**src/rtl/storage_arbiter.sv**
```systemverilog
// storage_arbiter: shares the single-port storage RAM between NUM_REQ burst
// requesters. It grants one requester at a time and issues one beat per cycle
// for the whole burst. Read data comes back with a per-port valid, and a
// one-cycle done pulse ends each burst.
// Optional feature: define STORAGE_ARB_RR_EN for round-robin arbitration.
// When it is undefined, fixed priority is used (port 0 highest).
module storage_arbiter #(
   parameter int unsigned NUM_REQ = 3,
   parameter int unsigned ADDR_W  = 8,
   parameter int unsigned DATA_W  = 32
) (
   input  logic                      clk,
   input  logic                      rst,
   input  logic [NUM_REQ-1:0]        req,
   input  logic [NUM_REQ-1:0]        req_we,
   input  logic [NUM_REQ*ADDR_W-1:0] req_addr,
   input  logic [NUM_REQ*8-1:0]      req_len,
   input  logic [NUM_REQ*DATA_W-1:0] req_wdata,
   output logic [NUM_REQ-1:0]        gnt,
   output logic [NUM_REQ-1:0]        beat_ack,
   output logic [NUM_REQ-1:0]        rvalid,
   output logic [DATA_W-1:0]         rdata,
   output logic [NUM_REQ-1:0]        done,
   output logic                      busy,
   output logic                      mem_en,
   output logic                      mem_we,
   output logic [ADDR_W-1:0]         mem_addr,
   output logic [DATA_W-1:0]         mem_wdata,
   input  logic [DATA_W-1:0]         mem_rdata
);

   localparam int unsigned IDX_W = (NUM_REQ > 1) ? $clog2(NUM_REQ) : 1;

   localparam logic [1:0] StIdle  = 2'd0;
   localparam logic [1:0] StBurst = 2'd1;
   localparam logic [1:0] StDone  = 2'd2;

   logic [1:0]         state_q, state_d;
   logic [IDX_W-1:0]   win_q;
   logic [ADDR_W-1:0]  base_q;
   logic [7:0]         len_q;
   logic               we_q;
   logic [7:0]         beat_q;
   logic [NUM_REQ-1:0] rvalid_q;

   logic               any_req;
   logic [IDX_W-1:0]   pick;
   logic [ADDR_W-1:0]  sel_addr;
   logic [7:0]         sel_len;
   logic               sel_we;
   logic [DATA_W-1:0]  win_wdata;
   logic [NUM_REQ-1:0] win_oh;
   logic               in_burst;

`ifdef STORAGE_ARB_RR_EN
   logic [IDX_W-1:0]   rr_ptr_q;

   // Round-robin pick: first requesting port at or after rr_ptr_q, wrapping
   always_comb begin
      pick    = '0;
      any_req = 1'b0;
      for (int unsigned off = 0; off < NUM_REQ; off++) begin
         for (int unsigned i = 0; i < NUM_REQ; i++) begin
            if (!any_req && req[i] && ((32'(rr_ptr_q) + off) % NUM_REQ == i)) begin
               pick    = IDX_W'(i);
               any_req = 1'b1;
            end
         end
      end
   end

   // Pointer moves past the winner once its burst has finished
   always_ff @(posedge clk or posedge rst) begin
      if (rst) begin
         rr_ptr_q <= '0;
      end else if (state_q == StDone) begin
         if (32'(win_q) == NUM_REQ - 1) begin
            rr_ptr_q <= '0;
         end else begin
            rr_ptr_q <= win_q + IDX_W'(1);
         end
      end
   end
`else
   // Fixed priority pick: lowest-numbered requesting port wins
   always_comb begin
      pick    = '0;
      any_req = 1'b0;
      for (int unsigned i = 0; i < NUM_REQ; i++) begin
         if (!any_req && req[i]) begin
            pick    = IDX_W'(i);
            any_req = 1'b1;
         end
      end
   end
`endif

   // Select the burst parameters of the candidate winner and the winner's write data
   always_comb begin
      sel_addr  = '0;
      sel_len   = '0;
      sel_we    = 1'b0;
      win_wdata = '0;
      for (int unsigned i = 0; i < NUM_REQ; i++) begin
         if (pick == IDX_W'(i)) begin
            sel_addr = req_addr[i*ADDR_W +: ADDR_W];
            sel_len  = req_len[i*8 +: 8];
            sel_we   = req_we[i];
         end
         if (win_q == IDX_W'(i)) begin
            win_wdata = req_wdata[i*DATA_W +: DATA_W];
         end
      end
   end

   // One-hot form of the latched winner
   always_comb begin
      win_oh = '0;
      for (int unsigned i = 0; i < NUM_REQ; i++) begin
         win_oh[i] = (win_q == IDX_W'(i));
      end
   end

   // Burst sequencing: idle -> burst of len_eff beats -> done -> idle
   always_comb begin
      state_d = state_q;
      case (state_q)
         StIdle:  if (any_req) state_d = StBurst;
         StBurst: if (beat_q == len_q - 8'd1) state_d = StDone;
         StDone:  state_d = StIdle;
         default: state_d = StIdle;
      endcase
   end

   // State, latched burst parameters and beat counter
   always_ff @(posedge clk or posedge rst) begin
      if (rst) begin
         state_q <= StIdle;
         win_q   <= '0;
         base_q  <= '0;
         len_q   <= 8'd1;
         we_q    <= 1'b0;
         beat_q  <= '0;
      end else begin
         state_q <= state_d;
         if (state_q == StIdle && any_req) begin
            win_q  <= pick;
            base_q <= sel_addr;
            len_q  <= (sel_len == 8'd0) ? 8'd1 : sel_len;
            we_q   <= sel_we;
            beat_q <= '0;
         end else if (state_q == StBurst) begin
            beat_q <= beat_q + 8'd1;
         end
      end
   end

   // Read data valid follows each read beat by the one-cycle RAM latency
   always_ff @(posedge clk or posedge rst) begin
      if (rst) begin
         rvalid_q <= '0;
      end else begin
         rvalid_q <= (state_q == StBurst && !we_q) ? win_oh : '0;
      end
   end

   assign in_burst  = (state_q == StBurst);
   assign gnt       = in_burst ? win_oh : '0;
   assign beat_ack  = (in_burst && we_q) ? win_oh : '0;
   assign done      = (state_q == StDone) ? win_oh : '0;
   assign busy      = (state_q != StIdle);
   assign rvalid    = rvalid_q;
   // Gated so the shared read bus stays at zero outside valid read data
   assign rdata     = (|rvalid_q) ? mem_rdata : '0;
   assign mem_en    = in_burst;
   assign mem_we    = in_burst && we_q;
   assign mem_addr  = in_burst ? base_q + ADDR_W'(beat_q) : '0;
   assign mem_wdata = (in_burst && we_q) ? win_wdata : '0;

endmodule

```
**config.mk**
```make
export PLATFORM = asap7
export DESIGN_NAME = storage_arbiter
export DESIGN_NICKNAME = d
export VERILOG_FILES = /design/src/rtl/storage_arbiter.sv
export SDC_FILE = /design/constraint.sdc
export NUM_CORES = 1
export LEC_CHECK = 0
export BUFFER_PORTS_ARGS = -buffer_cell BUFx3_ASAP7_75t_R
export CORE_MARGIN = 2
export CORE_UTILIZATION = 25
export CORNER = WC
export CTS_CLUSTER_SIZE = 12
export DETAILED_ROUTE_END_ITERATION = 8
export HOLD_SLACK_MARGIN = 2.0
export SKIP_CTS_REPAIR_TIMING = 1
export SYNTH_ARGS = -nofsm -noshare
export SYNTH_HDL_FRONTEND = slang
export SYNTH_SLANG_ARGS = --single-unit
```
**constraint.sdc**
```tcl
# times in ps, capacitances in fF
create_clock -name clk -period 785 [get_ports clk]
set_input_delay 196.25 -clock clk [delete_from_list [all_inputs] [get_ports clk]]
set_output_delay 196.25 -clock clk [all_outputs]
set_load 1 [all_outputs]
```
==> results of run 1 <==
-- kinds of logic after synthesis --
family                     synth area share (%)
and+or+nand+nor                            28.6
AOI/OAI and AO/OA                          29.1
DFF                                        23.6
adders and majority gates                  1.67
buffers and inverters                      9.41
other                                    0.0850
xor gates and xnor gates                   7.51
-- synthesized netlist by cell type (10+ instances only) --
master       count  share of area (%)
AND2x2          91                 15
BUFx2           41                5.8
AO21x1          40                6.8
DFFASRHQNx1     32                 24
INVx1           24                2.0
OA21x2          22                4.4
OR3x1           21                3.6
AND3x1          17                2.9
NOR2x1          17                2.9
AO22x1          14                3.6
XNOR2x2         14                4.4
OA22x2          11                3.1
AO222x2         10                3.4
-- registers in the layout, summed over array words and instances (netlist names) --
name and cells:
rvalid 3, len_q 8, state_q 2, we_q 1, beat_q 8, base_q 8
win_q 2
-- final timing paths --
path                            slack, ps        from  depth (start not counted)     endpoint
worst max-delay path                   31   beat_q[0]                          9  mem_addr[6]
worst min-delay path                  106    len_q[7]                          2     len_q[7]
worst max register to register        332  state_q[0]                          6    beat_q[6]
worst min register to register        106    len_q[7]                          2     len_q[7]
max in group asynchronous             510         rst                          2     len_q[0]
min in group asynchronous             166         rst                          2    base_q[4]
-- critical path: stages (launching register included) --
cell	delay, ps
DFFASRHQNx1	122
NOR2x1	34
FAx1	43
MAJx2	53
MAJx2	47
MAJx2	45
MAJx2	45
XNOR2x1	31
AND2x2	30
BUFx3	28
-- cell usage in the layout (no fill, tap or decap), drive strengths merged --
master,netlist,routed
BUF,47,286
AND2,91,91
AO21,41,41
DFFASRHQN,32,32
TIEHI,1,32
INV,25,25
OA21,22,22
OR3,21,21
NOR2,17,17
AND3,17,17
XNOR2,15,15
AO22,14,14
OA22,11,11
AO222,10,10
XOR2,9,9
AO32,9,9
OAI22,7,7
AND4,6,6
OA211,5,5
AOI21,5,5
MAJ,5,5
OR2,5,5
NAND2,5,5
OAI21,3,3
OR4,2,2
NOR3,1,1
AO221,1,1
OA31,1,1
FA,1,1
-- routing by layer --
metal,up-vias,track usage (%),wire length [microns]
M7,-,0,0
M6,0,0,0
M5,0,5.19,272
M4,202,3.99,254
M3,427,12.2,818
M2,2536,12.3,638
M1,1993,-,-
-- layout make-up --
| type | instances | area share [%] |
|---|---|---|
| clock buffer | 8 | 1.08 |
| inverter | 25 | 1.47 |
| timing repair buffer | 278 | 31.4 |
| sequential | 32 | 15.7 |
| multi-input combinational | 324 | 44.6 |
| tie | 32 | 1.81 |
| tap | 104 | 3.93 |
-- where the power goes --
| group | switching (W) | total (W) | internal [W] |
|---|---|---|---|
| Sequential | 0 | 0.0000273 | 0.0000272 |
| Combinational | 0.0000108 | 0.0000353 | 0.0000234 |
| Clock | 0.0000122 | 0.0000264 | 0.0000142 |
-- through the flow --
| step | util (%) | cells | total power, W | setup slack [ps] |
|---|---|---|---|---|
| after floorplan | - | 460 | 0.0000433 | 148 |
| after detailed placement | 38.0 | 792 | 0.0000634 | 104 |
| final | 38.6 | 803 | 0.0000890 | 30.6 |
| after global routing | 38.6 | 803 | 0.0000925 | 10.4 |
| after global placement | 38.0 | 792 | 0.0000632 | 104 |
| after CTS | 38.4 | 800 | 0.0000898 | 10.9 |
==> flow_summary.yaml, run 1 <==
route:
  avgRoutedWirePerCell_microns: 2.47
  drt-initial-drc-count: 164
  drc: 0
  drtAntennaViolNets: 0
  vias_per_cell: 6.42
  vias: 5158
  wl_microns: 1980
  dr.pass1.iters: 4
die:
  die_w_microns: 18.3
  rows: 52
  pin_count: 271
  core_area_sq_um: 200
  die_area_sq_um: 337
  die_y_microns: 18.3
  floorplan.initialDensity_pct: 25.7
final_layout:
  multiInputGateArea_sq_um: 34.4
  finalNetCount: 883
  fin_area_sq_um: 77.2
  seq_area_sq_um: 12.1
  nFillCells: 1003
  area_growth_pct: 50.0
  drive_gt1_share_pct: 66.4
  num_antenna_cells: 0
placed_design:
  dp_hpwl_microns: 1720
  post_dp_cell_area_sq_um: 76.1
  globalplace.congestion: 0.617
  port_buffers: 270
timing:
  fmax_ghz: 1.33
  hold_ws_ps: 106
  min_period_over_period_pct: 96.1
  hold_violations: 0
  rsz0062_at_grt: "false"
  final.setup.tns_ps: 0
  relSlewSlack_pct: 10.9
  worstMarginPinSlew_ps: 285
  fin_crit_ps: 754
  drv_slew: 0
  setup_viol: 0
  finClkSkew_ps: 4.66
critical_path:
  cp-end-kind: "output pin"
  crit_fanout: 6
  start_kind: "flop"
  cp.required_ps: 589
  cp.arrival_ps: 558
  critPathKind: "flop to output pin"
synth:
  synth_flop_cell: "DFFASRHQNx1"
  yosysWarnings: 1
  syn_area_sq_um: 51.5
  syn_avg_cell_area_sq_um: 0.120
  syn-instance-count: 429
  ys_ff_latch: 32
  synth.distinct_cells: 40
  ys_seq_area_share_pct: 23.6
  async_flop_share_pct: 100
power:
  power_density_nw_per_um2: 1150
  ir_drop_mv: 0.424
  leakage_nw: 1140
grt:
  overflow: 0
  grt_pass1_wl_microns: 2930
  grt_use_total_pct: 6.77
  grt_max_degree: 33
  grt_pass1_vias: 5085
worst_hold_path:
  hp-class: "flop to flop"
run_status:
  outcome: "complete, no violations"
clocking:
  cts_buffer_depth: 2
  htreeDepth: 2
  clkTransAtPathRegs_ps: 30
  cts_sinks: 32
  numCtsBuffers: 5
  cts_tree: "built"
  worstSkewPairLatency_ps: 78
  cts_root_buf: "BUFx4"
run:
  drv_cap: 0
No activity file was read; power rests on OpenSTA's default activity.
==> inputs of run 2 (changes only) <==
--- a/config.mk
+++ b/config.mk
@@ -6,12 +6,13 @@
 export NUM_CORES = 1
 export LEC_CHECK = 0
 export BUFFER_PORTS_ARGS = -buffer_cell BUFx3_ASAP7_75t_R
-export CORE_MARGIN = 2
+export CORE_MARGIN = 1
 export CORE_UTILIZATION = 25
 export CORNER = WC
 export CTS_CLUSTER_SIZE = 12
 export DETAILED_ROUTE_END_ITERATION = 8
 export HOLD_SLACK_MARGIN = 2.0
+export PLACE_DENSITY = 0.54
 export SKIP_CTS_REPAIR_TIMING = 1
 export SYNTH_ARGS = -nofsm -noshare
 export SYNTH_HDL_FRONTEND = slang
==> run 2 against run 1 <==
  * Register-to-register slack worse by 3 ps
  * Design area down 0.15%
  * Count of clock-buffer cells in the layout down 1
  * Global-route usage up 0.74 points
  * Clock skew about the same
  * Final cell count down 0.25%
  * Via count down 1.8%
  * Sequential power about the same
  * Clock power about the same
  * Non-clock buffer count down 1
  * Combinational power about the same
==> flow_summary.yaml, run 2 (synthesis results as in run 1) <==
run_status:
  outcome: "complete, no violations"
die:
  die_y_microns: 16.3
  pin_count: 271
  die_area_sq_um: 267
  rows: 52
  floorplan.initialDensity_pct: 25.6
  die_w_microns: 16.3
  core_area_sq_um: 201
timing:
  rsz0062_at_grt: "false"
  worstMarginPinSlew_ps: 276
  min_period_over_period_pct: 95.1
  setup_viol: 0
  relSlewSlack_pct: 13.9
  fin_crit_ps: 747
  layout_setup_ws_ps: 38.1
  final.setup.tns_ps: 0
  hold_violations: 0
  drv_slew: 0
  fmax_ghz: 1.34
  finClkSkew_ps: 4.62
grt:
  grt_use_total_pct: 7.51
  grt_max_degree: 33
  grt_pass1_vias: 5147
  overflow: 0
  grt_pass1_wl_microns: 2600
critical_path:
  r2r_slack_ps: 329
  r2r-start: "state_q[0]"
  reg2reg_to: "beat_q[6]"
  start_kind: "flop"
  cp-end-kind: "output pin"
  critPathKind: "flop to output pin"
  cp.required_ps: 589
  cp.arrival_ps: 551
  rr_worst_depth: 6
  crit_fanout: 4
final_layout:
  most-common-layout-cells: "270 x BUFx3, 91 x AND2x2, 40 x AO21x1"
  finalNetCount: 882
  area_growth_pct: 49.8
  num_antenna_cells: 0
  layout_commonest_cell: "BUFx3"
  reg_top3: "base_q (8), beat_q (8), len_q (8)"
  drive_gt1_share_pct: 66.3
route:
  wl_m3_microns: 714
  drc: 0
  drtAntennaViolNets: 0
  drt-initial-drc-count: 117
  wl_microns: 1740
  avgRoutedWirePerCell_microns: 2.17
  route.m4.wl_microns: 178
  dr.pass1.iters: 2
  wl_m2_microns: 613
  vias_per_cell: 6.32
  vias: 5066
power:
  ir_drop_mv: 0.473
  power_density_nw_per_um2: 1150
  leakage_nw: 1130
run:
  drv_cap: 0
placed_design:
  place_ws_ps: 105
  dp_hpwl_microns: 1480
  globalplace.congestion: 0.546
  port_buffers: 270
worst_hold_path:
  holdPathStages: 2
  hp-start: "len_q[7]"
  min_to: "len_q[7]"
  hp-class: "flop to flop"
clocking:
  cts_buffer_depth: 2
  htreeDepth: 2
  cts_tree: "built"
  cts_root_buf: "BUFx4"
  numCtsBuffers: 5
  clkTransAtPathRegs_ps: 30
  worstSkewPairLatency_ps: 78
  cts_sinks: 32
[run 2: cell count changes in the layout (fill, tap and decap cells not counted)]
cell | previous run | this run
BUFx2 | 10 | 8
BUFx10 | 0 | 1
BUFx8 | 1 | 0
[run 2: report_power, final]
part	internal (W)	switching, W
clock	0.0000141	0.0000123
combinational	0.0000234	0.0000108
sequential	0.0000272	0
[run 2: worst max-delay path by stage]
stage                     cells after the start  startpoint           to  slack [ps]
after floorplan                               9   beat_q[1]  mem_addr[6]         148
after global placement                        9   beat_q[0]  mem_addr[6]         104
after detailed placement                      9   beat_q[0]  mem_addr[6]         105
after CTS                                     9   beat_q[0]  mem_addr[6]          14
after global routing                          9   base_q[0]  mem_addr[6]          21
final                                         9   base_q[0]  mem_addr[6]          38
[run 2: cell type report]
| class | count | area [sq um] |
|---|---|---|
| multi-input cells | 324 | 34.4 |
| flip-flops and latches | 32 | 12.1 |
| fillers | 1000 | 124 |
| inverters | 25 | 1.14 |
| clock buffers | 7 | 0.787 |
| repair buffers | 277 | 24.1 |
| well taps | 104 | 3.03 |
| tie cells | 32 | 1.40 |
[run 2: metrics by stage]
stage	power (W)	std cells	instance area, sq um	hold slack, ps	util, %
2_1_floorplan	0.0000433	460	52.8	104	-
3_3_place_gp	0.0000631	793	76.2	106	37.9
3_5_place_dp	0.0000633	793	76.2	107	37.9
4_1_cts	0.0000895	800	77.0	107	38.3
5_1_grt	0.0000921	801	77.1	111	38.4
6_report	0.0000890	801	77.1	105	38.4
[run 2: worst max-delay path, cell delays in order, from the launching register on]
cell and delay (ps):
DFFASRHQNx1 119, NOR2x1 32, FAx1 43, MAJx2 53, MAJx2 47, MAJx2 45
MAJx2 45, XNOR2x1 30, AND2x2 30, BUFx3 28
[run 2: layer usage]
layer  vias up  track usage (%)  part of all wire [%]
M1        1990                -                     -
M4         180             2.58                    10
M5           0             4.98                    13
M3         352             13.7                    41
M7           -                0                     0
M6           0                0                     0
M2        2544             15.9                    35
==> inputs of run 3 (changes only) <==
==> constraint.sdc (replaced) <==
# times in ps, capacitances in fF
create_clock -name clk -period 785 [get_ports clk]
set_input_delay 0 -clock clk [delete_from_list [all_inputs] [get_ports clk]]
set_output_delay 0 -clock clk [all_outputs]
set_load 1 [all_outputs]
==> run 3 against run 2 <==
  * Critical path type unchanged
  * Sequential power hardly changed
  * Largest power group unchanged
  * Global-route usage hardly changed
  * Fmax is 26% higher
  * Sequential cell count stayed put
  * Largest cell class unchanged
  * Sequential share of layout area is 0.41 points lower
  * Clock power is 11% higher
  * First-iteration DRC count is 19% lower
  * Critical endpoint unchanged
  * Combinational power is 5.9% higher
  * Via count is 4.2% higher
==> flow_summary.yaml, run 3 (synthesis results as in run 1) <==
run:
  drv_cap: 0
power:
  power_w: 0.0000939
  ir_drop_mv: 0.455
  power_frac_clock_pct: 31.2
  power_density_nw_per_um2: 1190
  p_sw_w: 0.0000245
  p_comb_share_pct: 39.8
  p_seq_share_pct: 29.0
  leakage_nw: 1160
  swShare_pct: 26.1
  power.internal_w: 0.0000682
timing:
  setup_viol: 0
  drv_slew: 0
  relSlewSlack_pct: 13.1
  fin_crit_ps: 592
  hold_violations: 0
  rsz0062_at_grt: "false"
  final.setup.tns_ps: 0
  min_period_over_period_pct: 75.4
  fmax_ghz: 1.69
  finClkSkew_ps: 4.82
  worstMarginPinSlew_ps: 278
critical_path:
  cp.required_ps: 785
  cp-end-kind: "output pin"
  slowest_delay_ps: 134
  crit_top_cell: "MAJx2"
  r2r_slack_ps: 332
  r2r-start: "state_q[0]"
  critPathTopFamily: "adder cells"
  cp_num_buf_inv: 2
  crit_chain: "INVx1 > FAx1 > MAJx2 > MAJx2 > MAJx2 > MAJx2 > XNOR2x1 > AND2x2 > BUFx3"
  crit_start: "beat_q[1]"
  reg2reg_to: "beat_q[6]"
  crit_fanout: 8
  rr_worst_depth: 6
  cp.arrival_ps: 592
  start_kind: "flop"
  critPathKind: "flop to output pin"
  cpMaxStageDelayCell: "DFFASRHQNx1"
clocking:
  clkTransAtPathRegs_ps: 32
  cts_buffer_depth: 2
  cts_tree: "built"
  htreeDepth: 2
  cts_root_buf: "BUFx4"
  numCtsBuffers: 5
  cts_sinks: 32
  worstSkewPairLatency_ps: 78
final_layout:
  nFillCells: 1038
  finalNetCount: 908
  reg_top3: "base_q (8), beat_q (8), len_q (8)"
  fin_area_sq_um: 79.1
  layout_commonest_cell: "BUFx3"
  drive_gt1_share_pct: 67.5
  area_growth_pct: 53.7
  most-common-layout-cells: "270 x BUFx3, 91 x AND2x2, 40 x AO21x1"
  num_antenna_cells: 0
die:
  die_y_microns: 16.3
  rows: 52
  floorplan.initialDensity_pct: 25.6
  die_area_sq_um: 267
  pin_count: 271
  core_area_sq_um: 201
  die_w_microns: 16.3
route:
  drc: 0
  vias_per_cell: 6.38
  vias: 5280
  avgRoutedWirePerCell_microns: 2.13
  dr.pass1.iters: 2
  drt-initial-drc-count: 95
  wl_microns: 1770
  drtAntennaViolNets: 0
worst_hold_path:
  hp-class: "input port to flop"
  hp-start: "req[1]"
  min_to: "win_q[0]"
  holdPathStages: 3
grt:
  grt_use_total_pct: 7.55
  overflow: 0
  grt_pass1_wl_microns: 2600
  grt_pass1_vias: 5050
  grt_max_degree: 33
placed_design:
  port_buffers: 270
  globalplace.congestion: 0.551
  post_dp_cell_area_sq_um: 76.0
  dp_hpwl_microns: 1490
run_status:
  outcome: "complete, no violations"
-- run 3: stage by stage --
stage	hold WS (ps)	util, %	setup slack (ps)	cells
4_1_cts	-62.8	38.3	192	799
6_report	5.92	39.4	193	828
2_1_floorplan	14.8	-	345	460
5_1_grt	4.08	39.4	172	828
3_5_place_dp	29.7	37.9	282	791
3_3_place_gp	29.7	37.9	285	791
-- run 3: area by class of cell --
cell class	count	area, sq um	area share, %
clock inverters	1	0.0729	0.0922
clock buffers	7	0.860	1.09
multi-input cells	324	34.4	43.5
well taps	104	3.03	3.83
tie cells	32	1.40	1.77
flip-flops and latches	32	12.1	15.3
inverters	25	1.14	1.44
repair buffers	303	26.0	32.9
-- run 3: worst max-delay path by stage --
| stage | endpoint | slack [ps] | cells past startpoint |
|---|---|---|---|
| 2_1_floorplan | mem_addr[6] | 345 | 9 |
| 3_3_place_gp | mem_addr[6] | 285 | 9 |
| 3_5_place_dp | mem_addr[6] | 282 | 9 |
| 4_1_cts | mem_addr[6] | 192 | 9 |
| 5_1_grt | mem_addr[6] | 172 | 9 |
| 6_report | mem_addr[6] | 193 | 9 |
-- run 3: power by group through the flow --
stage,logic (W),registers (W),clock network (W)
after floorplan,0.0000152,0.0000281,0
after global placement,0.0000351,0.0000280,0
after detailed placement,0.0000353,0.0000280,0
after CTS,0.0000354,0.0000272,0.0000298
after global routing,0.0000391,0.0000272,0.0000310
final,0.0000374,0.0000272,0.0000293
-- run 3: metal layers --
layer	vias to the layer above	part of all wire (%)	wire (microns)	GRT usage, %
M1	2043	-	-	-
M6	0	0	0	0
M7	-	0	0	0
M2	2679	34	605	15.9
M4	182	10	184	2.57
M3	376	43	756	14.1
M5	0	12	219	4.67
-- run 3: worst min-delay path, stage by stage --
cell and delay [ps]:
BUFx2 23, BUFx3 42, AO32x1 44
